$ cat src/rtl/dm_io_responder.sv
// Memory-mapped I/O responder on the CPU data-memory bus: a 16-word window holding
// a down-counting timer and a push/pop FIFO mailbox. Reads are combinational, writes commit on clk.
module dm_io_responder #(
  parameter logic [12:0] BASE_ADDR  = 13'h1FF0,
  parameter int unsigned FIFO_DEPTH = 8,
  parameter int unsigned DATA_W     = 16
) (
  input  logic              clk,
  input  logic              reset,
  input  logic              rd_mem,
  input  logic              wr_mem,
  input  logic [12:0]       dm_abus,
  input  logic [DATA_W-1:0] dm_in_dbus,
  output logic [DATA_W-1:0] dm_out_dbus,
  output logic              io_hit,
  output logic              irq
);

  localparam int unsigned PW = $clog2(FIFO_DEPTH);
  localparam int unsigned CW = PW + 1;
  localparam logic [CW-1:0] FULL_CNT = CW'(FIFO_DEPTH);

  localparam logic [3:0] OFF_CTRL   = 4'd0;
  localparam logic [3:0] OFF_STATUS = 4'd1;
  localparam logic [3:0] OFF_TLOAD  = 4'd2;
  localparam logic [3:0] OFF_TCOUNT = 4'd3;
  localparam logic [3:0] OFF_FIFO   = 4'd4;
  localparam logic [3:0] OFF_FCOUNT = 4'd5;

  logic              ten_q, ten_d, arl_q, arl_d, ie_q, ie_d;
  logic              texp_q, texp_d, ovf_q, ovf_d;
  logic [DATA_W-1:0] tload_q, tload_d, tcount_q, tcount_d;
  logic [PW-1:0]     wptr_q, wptr_d, rptr_q, rptr_d;
  logic [CW-1:0]     fcnt_q, fcnt_d;
  logic [DATA_W-1:0] fifo_mem_q [FIFO_DEPTH];

  logic       wr, rd, full, empty, push_ok, texp_set, ovf_set, w1c;
  logic [3:0] off;

  assign io_hit = (dm_abus[12:4] == BASE_ADDR[12:4]);
  assign off    = dm_abus[3:0];
  assign wr     = io_hit & wr_mem;
  assign rd     = io_hit & rd_mem & ~wr_mem;
  assign full   = (fcnt_q == FULL_CNT);
  assign empty  = (fcnt_q == '0);
  assign irq    = ie_q & texp_q;

  // Combinational read path so the single-cycle CPU sees data in the same cycle
  always_comb begin
    dm_out_dbus = '0;
    if (rd) begin
      case (off)
        OFF_CTRL:   dm_out_dbus = DATA_W'({ie_q, arl_q, ten_q});
        OFF_STATUS: dm_out_dbus = DATA_W'({ovf_q, full, empty, texp_q});
        OFF_TLOAD:  dm_out_dbus = tload_q;
        OFF_TCOUNT: dm_out_dbus = tcount_q;
        OFF_FIFO:   dm_out_dbus = empty ? '0 : fifo_mem_q[rptr_q];
        OFF_FCOUNT: dm_out_dbus = DATA_W'(fcnt_q);
        default:    dm_out_dbus = '0;
      endcase
    end
  end

  // Next-state: timer first, then CPU writes override it; set beats W1C on sticky flags
  always_comb begin
    ten_d    = ten_q;
    arl_d    = arl_q;
    ie_d     = ie_q;
    tload_d  = tload_q;
    tcount_d = tcount_q;
    texp_d   = texp_q;
    ovf_d    = ovf_q;
    wptr_d   = wptr_q;
    rptr_d   = rptr_q;
    fcnt_d   = fcnt_q;
    push_ok  = 1'b0;
    texp_set = 1'b0;
    ovf_set  = 1'b0;
    w1c      = wr && (off == OFF_STATUS);

    if (ten_q) begin
      if (tcount_q != '0) begin
        tcount_d = tcount_q - DATA_W'(1);
      end else begin
        texp_set = 1'b1;
        if (arl_q) tcount_d = tload_q;
        else       ten_d    = 1'b0;
      end
    end

    if (wr && (off == OFF_CTRL)) begin
      ten_d = dm_in_dbus[0];
      arl_d = dm_in_dbus[1];
      ie_d  = dm_in_dbus[2];
    end

    if (wr && (off == OFF_TLOAD)) begin
      tload_d  = dm_in_dbus;
      tcount_d = dm_in_dbus;
    end

    if (wr && (off == OFF_FIFO)) begin
      if (!full) begin
        push_ok = 1'b1;
        wptr_d  = wptr_q + PW'(1);
        fcnt_d  = fcnt_q + CW'(1);
      end else begin
        ovf_set = 1'b1;
      end
    end

    if (rd && (off == OFF_FIFO) && !empty) begin
      rptr_d = rptr_q + PW'(1);
      fcnt_d = fcnt_q - CW'(1);
    end

    if (w1c && dm_in_dbus[0]) texp_d = 1'b0;
    if (texp_set)             texp_d = 1'b1;
    if (w1c && dm_in_dbus[3]) ovf_d  = 1'b0;
    if (ovf_set)              ovf_d  = 1'b1;
  end

  always_ff @(posedge clk) begin
    if (!reset) begin
      ten_q    <= 1'b0;
      arl_q    <= 1'b0;
      ie_q     <= 1'b0;
      tload_q  <= '0;
      tcount_q <= '0;
      texp_q   <= 1'b0;
      ovf_q    <= 1'b0;
      wptr_q   <= '0;
      rptr_q   <= '0;
      fcnt_q   <= '0;
    end else begin
      ten_q    <= ten_d;
      arl_q    <= arl_d;
      ie_q     <= ie_d;
      tload_q  <= tload_d;
      tcount_q <= tcount_d;
      texp_q   <= texp_d;
      ovf_q    <= ovf_d;
      wptr_q   <= wptr_d;
      rptr_q   <= rptr_d;
      fcnt_q   <= fcnt_d;
    end
  end

  // Mailbox storage needs no reset; emptiness is tracked by the count
  always_ff @(posedge clk) begin
    if (reset && push_ok) fifo_mem_q[wptr_q] <= dm_in_dbus;
  end

endmodule

$ cat config.mk
export PLATFORM = asap7
export DESIGN_NAME = dm_io_responder
export DESIGN_NICKNAME = d
export VERILOG_FILES = /design/src/rtl/dm_io_responder.sv
export SDC_FILE = /design/constraint.sdc
export NUM_CORES = 1
export LEC_CHECK = 0
export ABC_AREA = 1
export BUFFER_PORTS_ARGS = -buffer_cell BUFx2_ASAP7_75t_R
export CORE_UTILIZATION = 37
export CORNER = BC
export CTS_BUF_LIST = BUFx4_ASAP7_75t_R BUFx8_ASAP7_75t_R
export CTS_CLUSTER_SIZE = 12
export DETAILED_ROUTE_END_ITERATION = 7
export GPL_TIMING_DRIVEN = 1
export SLEW_MARGIN = 30
export SYNTH_ARGS = -nofsm -noshare
export SYNTH_HDL_FRONTEND = slang
export SYNTH_SLANG_ARGS = --single-unit
$ cat constraint.sdc
# times in ps, capacitances in fF
create_clock -name clk -period 730 [get_ports clk]
set_clock_uncertainty 10 [all_clocks]
set_input_delay 146 -clock clk [delete_from_list [all_inputs] [get_ports clk]]
set_output_delay 146 -clock clk [all_outputs]
set_load 0.5 [all_outputs]
==> results.md, run 1 <==
- Final WL: about 3300 um
- RSZ-0062 raised after global routing: no
- Status: finished, final reports clean
- Final ANT Viol Nets: 0
- Full die area: 476 sq um
- Root buf cell: BUFx4
- Pre-CTS WS: 229 ps
- Critical Path Source Type: flip-flop
- Clock transition at path regs: around 14 ps
- FP Rows: 73
- IO Count: between 50 and 60
- Crit Path Max Fanout: 57
- Power Density: about 4400 nW/um^2
- P_leak: slightly above 100 nW
- FFs w/ async S/R, synth: 0%
- Htree depth: 4
- Max Slew Vio Count: 0
- Worst-Margin Slew: roughly 190 ps
- CP required: 574 ps
- VDD IR max: about 1.6 mV
- Prevailing post-synth register cell: DFFHQNx1
- Minimum clock period: 545 ps
- Hold/Removal Path Class: flip-flop to flip-flop
- Arrival @ worst endpoint: 389 ps
- Port bufs: 50
- Remaining DRCs: 0
- Avg Cell Area, Syn: around 0.12 sq um
- Fmax achieved: approximately 1800 MHz
- Commonest non-fill, non-tap cell in the layout: OAI21x1
- Setup Buffers After CTS: 0
- Post_cts resized: 0
- Die X: around 22 um
- Fillcell total: roughly 1900
- Hpwl dp: ~2200 um
- Pre-antenna DRT Iters: 4
- Syn Inst Count: 1198
- Seq/Total Area, Yosys: 35.7%
- Syn_nets: roughly 1200
- Ys Warns: 1
- Crit path kind: flip-flop to output port
- GR Overflow Total: 0
- Sink Count: 178
- Nets: about 1200
- Vias: approximately 10000
- Unique cell type count in the Yosys netlist: 35
- Placer Congestion: around 0.56
- First-pass GRT wire length: between 5000 and 6000 um
- M3 wire len: 1710 um
- Initial Util: 37.3%
- Vias in the first global route: roughly 9400
- Hold Violations, Final: 0
- Hold_buf cts: 0
- Tot GR Track Use: 8.60%
- Post-DR wirelength/cell: 2.45 um
- Die Y: 21.8 um
- Largest net degree at the start of global routing: 58
- Wl on M2: ~1300 um
- M4 Routed Length: ~280 um
- Share of cells above drive strength 1: about an eighth
- Tcrit/Tclk final: 74.7%
- Crit end category: output port
- Worst slew margin: 40.2%
- Placeable Area: between 300 and 400 sq um
- PnR worst setup slack: between 150 and 200 ps
- Area grow syn2layout: 5.94%
- Skew-Pair Late Insertion Delay: approximately 61 ps
- Final setup vio count: 0
- Max-cap violations: 0
- Yosys reg bits: roughly 180
- Clk buf depth: 2
- Initial DRC count: 160
- CTS tree: done
- Vias/cell: between 7 and 8
- TritonCTS Buffers: 17
- Pwr Total: a little under 0.7 mW
- Most frequent cells in the layout: OAI21x1 (277), INVx1 (195), DFFHQNx1 (178)
- Synth Cell Area: approximately 150 sq um
- Setup TNS: 0 ps
- Antenna cells: 0
[critical path, cell delays in order (launching register included)]
cell      delay, ps
DFFHQNx1         36
BUFx3            42
INVx1            69
BUFx3            47
AO21x1           25
AO21x1           16
AO21x1           17
AO21x1           18
AOI21x1           9
BUFx2            18
[through the flow]
step | utilization [%] | cell area, sq um | instances | hold WS, ps
6_report | 39.5 | 154 | 1363 | 32.1
5_1_grt | 39.5 | 154 | 1363 | 33.7
4_1_cts | 39.5 | 154 | 1363 | 32.3
3_5_place_dp | 38.3 | 149 | 1333 | 32.0
3_3_place_gp | 38.1 | 149 | 1331 | 31.5
2_1_floorplan | - | 145 | 1198 | 30.9
[path summary, 6_finish.rpt]
kind                    startpoint               end  slack (ps)  cells past startpoint
setup reg to reg         fcnt_q[0]  fifo_mem_q[4][7]         378                      8
hold reg to reg   fifo_mem_q[4][3]  fifo_mem_q[4][3]          32                      3
hold / removal    fifo_mem_q[4][3]  fifo_mem_q[4][3]          32                      3
setup / recovery         flip-flop    dm_out_dbus[8]         185                      9
[synthesized netlist by cell type, types with 2 or more instances]
library cell	instances	area, sq um
BUFx2	63	4.59
OA21x2	22	2.25
OR5x1	5	0.583
AND4x1	7	0.714
NOR2x1	29	2.54
AOI21x1	52	6.07
INVx1	195	8.53
AND5x1	2	0.233
NAND2x2	3	0.437
OA211x2	2	0.233
AND2x2	17	1.49
AO32x1	2	0.233
NAND3x2	2	0.583
AND3x1	23	2.01
BUFx3	8	0.700
AOI22x1	13	1.90
OAI21x1	277	32.3
AO21x1	175	15.3
NAND3x1	3	0.481
DFFHQNx1	178	51.9
AO221x1	2	0.292
XOR2x2	8	1.28
NOR2x2	2	0.292
NAND2x1	96	8.40
AOI211x1	2	0.350
[where the power goes]
group | switching [mW] | leakage (nW) | internal (mW)
combinational | 0.0171 | 69.1 | 0.00468
sequential | 0.0000225 | 28.8 | 0.367
clock | 0.130 | 4.03 | 0.160
total | 0.147 | 102 | 0.532
[flip-flops by register name (all words and copies together), names as in the netlist, named ones only]
| signal | count |
|---|---|
| fifo_mem_q | 128 |
| ie_q | 1 |
| wptr_q | 3 |
| ten_q | 1 |
| tload_q | 16 |
| tcount_q | 16 |
| rptr_q | 3 |
| ovf_q | 1 |
| texp_q | 1 |
| arl_q | 1 |
| fcnt_q | 4 |
[routing by layer]
layer	up-vias	GRT usage (%)	share of wire, %
M7	-	0	0
M6	0	0	0
M5	2	1.78	1.6
M4	47	1.83	8.3
M3	503	18.2	51
M2	5875	19.8	39
M1	3984	-	-
[kinds of logic after synthesis]
logic type | Yosys count | synth area share, %
compound gates | 547 | 40.6
buf+inv | 269 | 9.86
simple gates | 194 | 12.7
flops | 178 | 35.7
xor+xnor | 9 | 0.993
fa+ha+maj | 1 | 0.140
[area by class of cell]
type | count | area [sq um] | share of cell area, %
clock inverter | 3 | 0.219 | 0.142
inverter | 196 | 8.63 | 5.61
timing repair buffer | 62 | 5.16 | 3.35
sequential | 178 | 51.9 | 33.7
tap | 146 | 4.26 | 2.77
clock buffer | 27 | 4.51 | 2.93
multi-input combinational | 751 | 79.3 | 51.5
Power figures use the tool's default switching activity.
==> run 2: changes to the inputs <==
Clock period 730 ps to 480 ps, I/O delays scaled along.
==> run 2 against run 1 <==
Net effect:
- critical path depth down 1
- sequential power up 52%
- via count down 0.61%
- critical path type unchanged
- largest cell class unchanged
==> results.md, run 2 (synthesized netlist as in run 1, its figures left out) <==
- Status: finished, final reports clean
- Pwr Total: 1.00 mW (+48%)
- Total net switching power: 0.231 mW (+57%)
- Tot GR Track Use: 8.37% (-0.23 points)
- Flop pwr share: 55.6% (+1.5 points)
- Largest reg by FF count: fifo_mem_q
- Final setup vio count: 0 (unchanged)
- Die Y: 21.8 um (unchanged)
- Most frequent CP cell: AO21x1
- Max reg flops: 128 (unchanged)
- RSZ-0062 raised after global routing: no
- Power Density: 6520 nW/um^2 (+48%)
- Finished Layout Cells: 1371 (+0.59%)
- CP required: 374 ps (-200 ps)
- Placeable Area: 390 sq um (unchanged)
- Post_cts resized: 0 (unchanged)
- Fmax achieved: about 2400 MHz
- Largest regs: fifo_mem_q x128, tcount_q x16, tload_q x16
- Hold/Removal Path Class: flip-flop to flip-flop
- Slowest CP cell: BUFx3
- CP delay by family, top: buffers and inverters
- Crit Path Max Fanout: 25 (-56%)
- Setup TNS: 0 ps (unchanged)
- Htree depth: 4 (unchanged)
- Clock network power share: 41.1% (-1.6 points)
- GR Overflow Total: 0 (unchanged)
- FP Rows: 73 (unchanged)
- Most frequent cells in the layout: OAI21x1 (277), INVx1 (195), DFFHQNx1 (178)
- Skew-Pair Late Insertion Delay: 61 ps (about the same)
- Final ANT Viol Nets: 0 (unchanged)
- Buf+Inv Stages, Crit Path: 3 (-1)
- Clk buf depth: 2 (unchanged)
- Vias: 10347 (-0.61%)
- Largest net degree at the start of global routing: 65 (+12%)
- Antenna cells: 0 (unchanged)
- Inst Count DP: 1340 (+0.53%)
- Arrival @ worst endpoint: 306 ps (-83 ps)
- Sw Share: 23.0% (+1.4 points)
- PnR worst setup slack: 67.6 ps (-117 ps)
- Setup Buffers After CTS: 0 (unchanged)
- Hold_buf cts: 0 (unchanged)
- Final WL: 3280 um (-1.7%)
- CTS tree: done
- TritonCTS Buffers: 17 (unchanged)
- Nets: 1247 (+0.56%)
- Max-cap violations: 0 (unchanged)
- Share of cells above drive strength 1: 13.2% (+0.57 points)
- Comb pwr share: 3.3% (about the same)
- Remaining DRCs: 0 (unchanged)
- Vias/cell: 7.55 (-1.2%)
- Hold Violations, Final: 0 (unchanged)
- Fillcell total: 1924 (unchanged)
- Crit end category: output port
- Pre-CTS WS: 83.1 ps (-146 ps)
- Port bufs: 50 (unchanged)
- Full die area: 476 sq um (unchanged)
- Post-DR wirelength/cell: 2.40 um (-2.3%)
- Commonest non-fill, non-tap cell in the layout: OAI21x1
- Tcrit/Tclk final: between 80% and 90%
- P_leak: 102 nW (-0.19%)
- Worst slew margin: 48.1% (+7.9 points)
- Vias in the first global route: 9247 (-1.3%)
- Pre-antenna DRT Iters: 3 (-1)
- Clock transition at path regs: 14 ps (about the same)
- CP Cell Sequence: INVx1 > BUFx3 > AO21x1 > AO21x1 > AO21x1 > AO21x1 > AOI21x1 > BUFx2
- CP max stage delay: 44 ps (-25 ps)
- Minimum clock period: between 400 and 500 ps
- Fin area: 154 sq um (about the same)
- Area grow syn2layout: 5.96% (about the same)
- First-pass GRT wire length: 5040 um (-1.9%)
- Cell Int Power: 0.773 mW (+45%)
- Worst-Margin Slew: 166 ps (-25.4 ps)
- Dpl cell area: 150 sq um (+0.25%)
- Die X: 21.8 um (unchanged)
- Critical Path Source Type: flip-flop
- VDD IR max: 2.82 mV (+80%)
- Placer Congestion: 0.563 (+0.86%)
- Max Slew Vio Count: 0 (unchanged)
- Initial DRC count: 151 (-5.6%)
- Initial Util: 37.3% (unchanged)
- Crit path kind: flip-flop to output port
- Root buf cell: BUFx4
- Hpwl dp: 2180 um (-0.90%)
- IO Count: 51 (unchanged)
- Sink Count: 178 (unchanged)
-- run 2: worst min-delay path, cell delays in order (launching register included) --
cell and delay (ps):
DFFHQNx1 35, INVx1 8, OAI21x1 6, OAI21x1 5
-- run 2: through the flow --
stage                     hold WS (ps)  utilization, %
final                             31.8            39.5
after global routing              33.6            39.5
after CTS                         32.2            39.5
after detailed placement          31.8            38.4
after global placement            31.5            38.4
after floorplan                   30.9               -
-- run 2: metal layers --
| metal | wire length (um) | up-vias | track usage, % |
|---|---|---|---|
| M6 | 0 | 0 | 0 |
| M4 | 230 | 42 | 1.86 |
| M5 | 39 | 0 | 1.34 |
| M2 | 1350 | 5844 | 19.6 |
| M7 | 0 | - | 0 |
| M1 | - | 4000 | - |
| M3 | 1670 | 461 | 17.7 |
-- run 2: power groups by stage --
stage	registers (mW)	logic (mW)	clock network, mW
2_1_floorplan	0.578	0.0204	0
3_3_place_gp	0.578	0.0328	0
3_5_place_dp	0.578	0.0329	0
4_1_cts	0.558	0.0329	0.419
5_1_grt	0.557	0.0343	0.435
6_report	0.558	0.0329	0.413
-- run 2: worst paths after layout --
kind | from | endpoint | slack, ps | cells after the start
worst max-delay path | flip-flop | dm_out_dbus[8] | 68 | 8
worst min-delay path | fifo_mem_q[5][0] | fifo_mem_q[5][0] | 32 | 3
worst max register to register | tcount_q[1] | tcount_q[12] | 135 | 10
worst min register to register | fifo_mem_q[5][0] | fifo_mem_q[5][0] | 32 | 3
-- run 2: cell type report --
class / instances / area, sq um / area share (%)
repair buffers: 69 / 5.54 / 3.60
flip-flops and latches: 178 / 51.9 / 33.7
well taps: 146 / 4.26 / 2.77
inverters: 196 / 8.63 / 5.61
clock buffers: 22 / 3.70 / 2.41
multi-input cells: 751 / 79.3 / 51.5
clock inverters: 9 / 0.671 / 0.436
==> run 3: changes to the inputs <==
Settings changed: CORE_UTILIZATION 37 to 52, PLACE_DENSITY from default to 0.74.
==> run 3 against run 2 <==
Net effect:
- hold slack gained 0.17 ps
- fmax grew 2.8%
- critical path depth is the same
- die area shrank 26%
- register-to-register slack gained 4 ps
- largest cell class unchanged
- sequential share of layout area shrank 0.13 points
- final cell count shrank 2.0%
==> results.md, run 3 (synthesized netlist as in run 1, its figures left out) <==
- Area grow syn2layout: 6.38%
- Sink Count: 178 (unchanged)
- Worst Hold Launch: fifo_mem_q[5][0]
- Tcrit/Tclk final: 83.6% (-2.3 points)
- Hold Violations, Final: 0 (unchanged)
- Die X: 18.7 um (-14%)
- CTS tree: done
- Skew-Pair Late Insertion Delay: 61 ps (about the same)
- Htree depth: 4 (unchanged)
- Wl on M2: 1160 um (-14%)
- RR Startpoint: fcnt_q[0]
- TritonCTS Buffers: 17 (unchanged)
- Crit Path Max Fanout: 24 (-4.0%)
- GR Overflow Total: 0 (unchanged)
- Most frequent cells in the layout: OAI21x1 (277), INVx1 (195), DFFHQNx1 (178)
- Clk buf depth: 2 (unchanged)
- Tot GR Track Use: 10.7% (+2.3 points)
- Largest net degree at the start of global routing: 65 (unchanged)
- Pwr Total: 1.04 mW (+3.5%)
- Largest regs: fifo_mem_q x128, tcount_q x16, tload_q x16
- Max reg flops: 128 (unchanged)
- Vias/cell: 7.68 (+1.8%)
- Setup Buffers After CTS: 0 (unchanged)
- Max-cap violations: 0 (unchanged)
- Nets: 1243 (-0.32%)
- Worst reg2reg path depth: 9 (-1)
- Clock transition at path regs: 17 ps (+3 ps)
- Hold_buf cts: 0 (unchanged)
- Power Density: 6720 nW/um^2 (+3.1%)
- Port bufs: 50 (unchanged)
- Worst-Margin Slew: 172 ps (+5.54 ps)
- Root buf cell: BUFx4
- Antenna cells: 0 (unchanged)
- VDD IR max: 4.31 mV (+53%)
- Reg2Reg Setup Slack: 140 ps (+4 ps)
- Post_cts resized: 0 (unchanged)
- Final ANT Viol Nets: 0 (unchanged)
- IO Count: 51 (unchanged)
- Die Y: 18.7 um (-14%)
- Initial DRC count: 226 (+50%)
- Share of cells above drive strength 1: 13.0% (-0.21 points)
- Status: finished, final reports clean
- Setup TNS: 0 ps (unchanged)
- Fmax achieved: 2490 MHz (+2.8%)
- Placeable Area: 275 sq um (-29%)
- Crit end category: output port
- R2r endpoint: fifo_mem_q[7][11]
- Vias: 10322 (-0.24%)
- Commonest non-fill, non-tap cell in the layout: OAI21x1
- Arrival @ worst endpoint: 295 ps (-11 ps)
- Placer Congestion: 0.565 (+0.32%)
- Full die area: 350 sq um (-26%)
- Worst slew margin: 46.4% (-1.7 points)
- M4 Routed Length: 307 um (+33%)
- P_leak: 101 nW (-0.36%)
- M3 wire len: 1500 um (-10%)
- First-pass GRT wire length: 4730 um (-6.1%)
- Fillcell total: 1440 (-25%)
- Minimum clock period: 401 ps (-11.1 ps)
- Crit path kind: flip-flop to output port
- Hpwl dp: 2000 um (-8.1%)
- Pre-antenna DRT Iters: 4 (+1)
- RSZ-0062 raised after global routing: no
- Hold/Removal Path Class: flip-flop to flip-flop
- Dpl cell area: 148 sq um (-0.78%)
- Fin area: 155 sq um (+0.40%)
- FP Rows: 61 (-16%)
- Final setup vio count: 0 (unchanged)
- Critical Path Source Type: flip-flop
- Final WL: 3020 um (-8.2%)
- CP required: 374 ps (about the same)
- Post-DR wirelength/cell: 2.24 um (-6.3%)
- Remaining DRCs: 0 (unchanged)
- Largest reg by FF count: fifo_mem_q
- Worst setup endpoint: dm_out_dbus[14]
- Max Slew Vio Count: 0 (unchanged)
- Initial Util: 52.9% (+16 points)
- Vias in the first global route: 9190 (-0.62%)
run 3: how the worst min path moves through the flow:
| stage | endpoint | slack [ps] | cells after the start |
|---|---|---|---|
| after floorplan | fifo_mem_q[0][1] | 31 | 3 |
| after global placement | fifo_mem_q[1][3] | 32 | 3 |
| after detailed placement | fifo_mem_q[5][0] | 32 | 3 |
| after CTS | fifo_mem_q[5][0] | 32 | 3 |
| after global routing | fifo_mem_q[6][3] | 34 | 3 |
| final | fifo_mem_q[5][0] | 32 | 3 |
run 3: area by class of cell:
| type | count | area [sq um] | share of cell area [%] |
|---|---|---|---|
| tap | 122 | 3.56 | 2.30 |
| sequential | 178 | 51.9 | 33.6 |
| clock inverter | 15 | 3.25 | 2.10 |
| multi-input combinational | 751 | 79.3 | 51.3 |
| timing repair buffer | 65 | 5.07 | 3.28 |
| inverter | 196 | 8.63 | 5.58 |
| clock buffer | 17 | 2.90 | 1.88 |
run 3: per-stage QoR:
stage	hold WS (ps)	util, %	setup slack, ps	std cells
floorplan	30.9	-	144	1198
global placement	31.5	54.0	92.3	1312
detailed placement	31.7	54.0	88.0	1312
CTS	32.1	56.2	79.5	1344
global route	33.6	56.2	67.7	1344
finish	32.0	56.2	78.8	1344
run 3: critical path: stages, from the launching register on:
cell and delay (ps):
DFFHQNx1 41, INVx1 38, BUFx3 43, AO21x1 23, AO21x1 17, AO21x1 18, AO21x1 18, AOI21x1 10
BUFx2 18
run 3: routing by layer:
layer,track usage (%),vias up,share of wire [%]
M1,-,3992,-
M3,21.8,563,50
M5,1.88,0,1.9
M2,25.8,5708,38
M6,0,0,0
M4,2.31,59,10
M7,0,-,0
run 3: power by group:
| part | internal [mW] | switching (mW) |
|---|---|---|
| Sequential | 0.557 | 0.0000349 |
| Combinational | 0.00732 | 0.0252 |
| Clock | 0.190 | 0.260 |
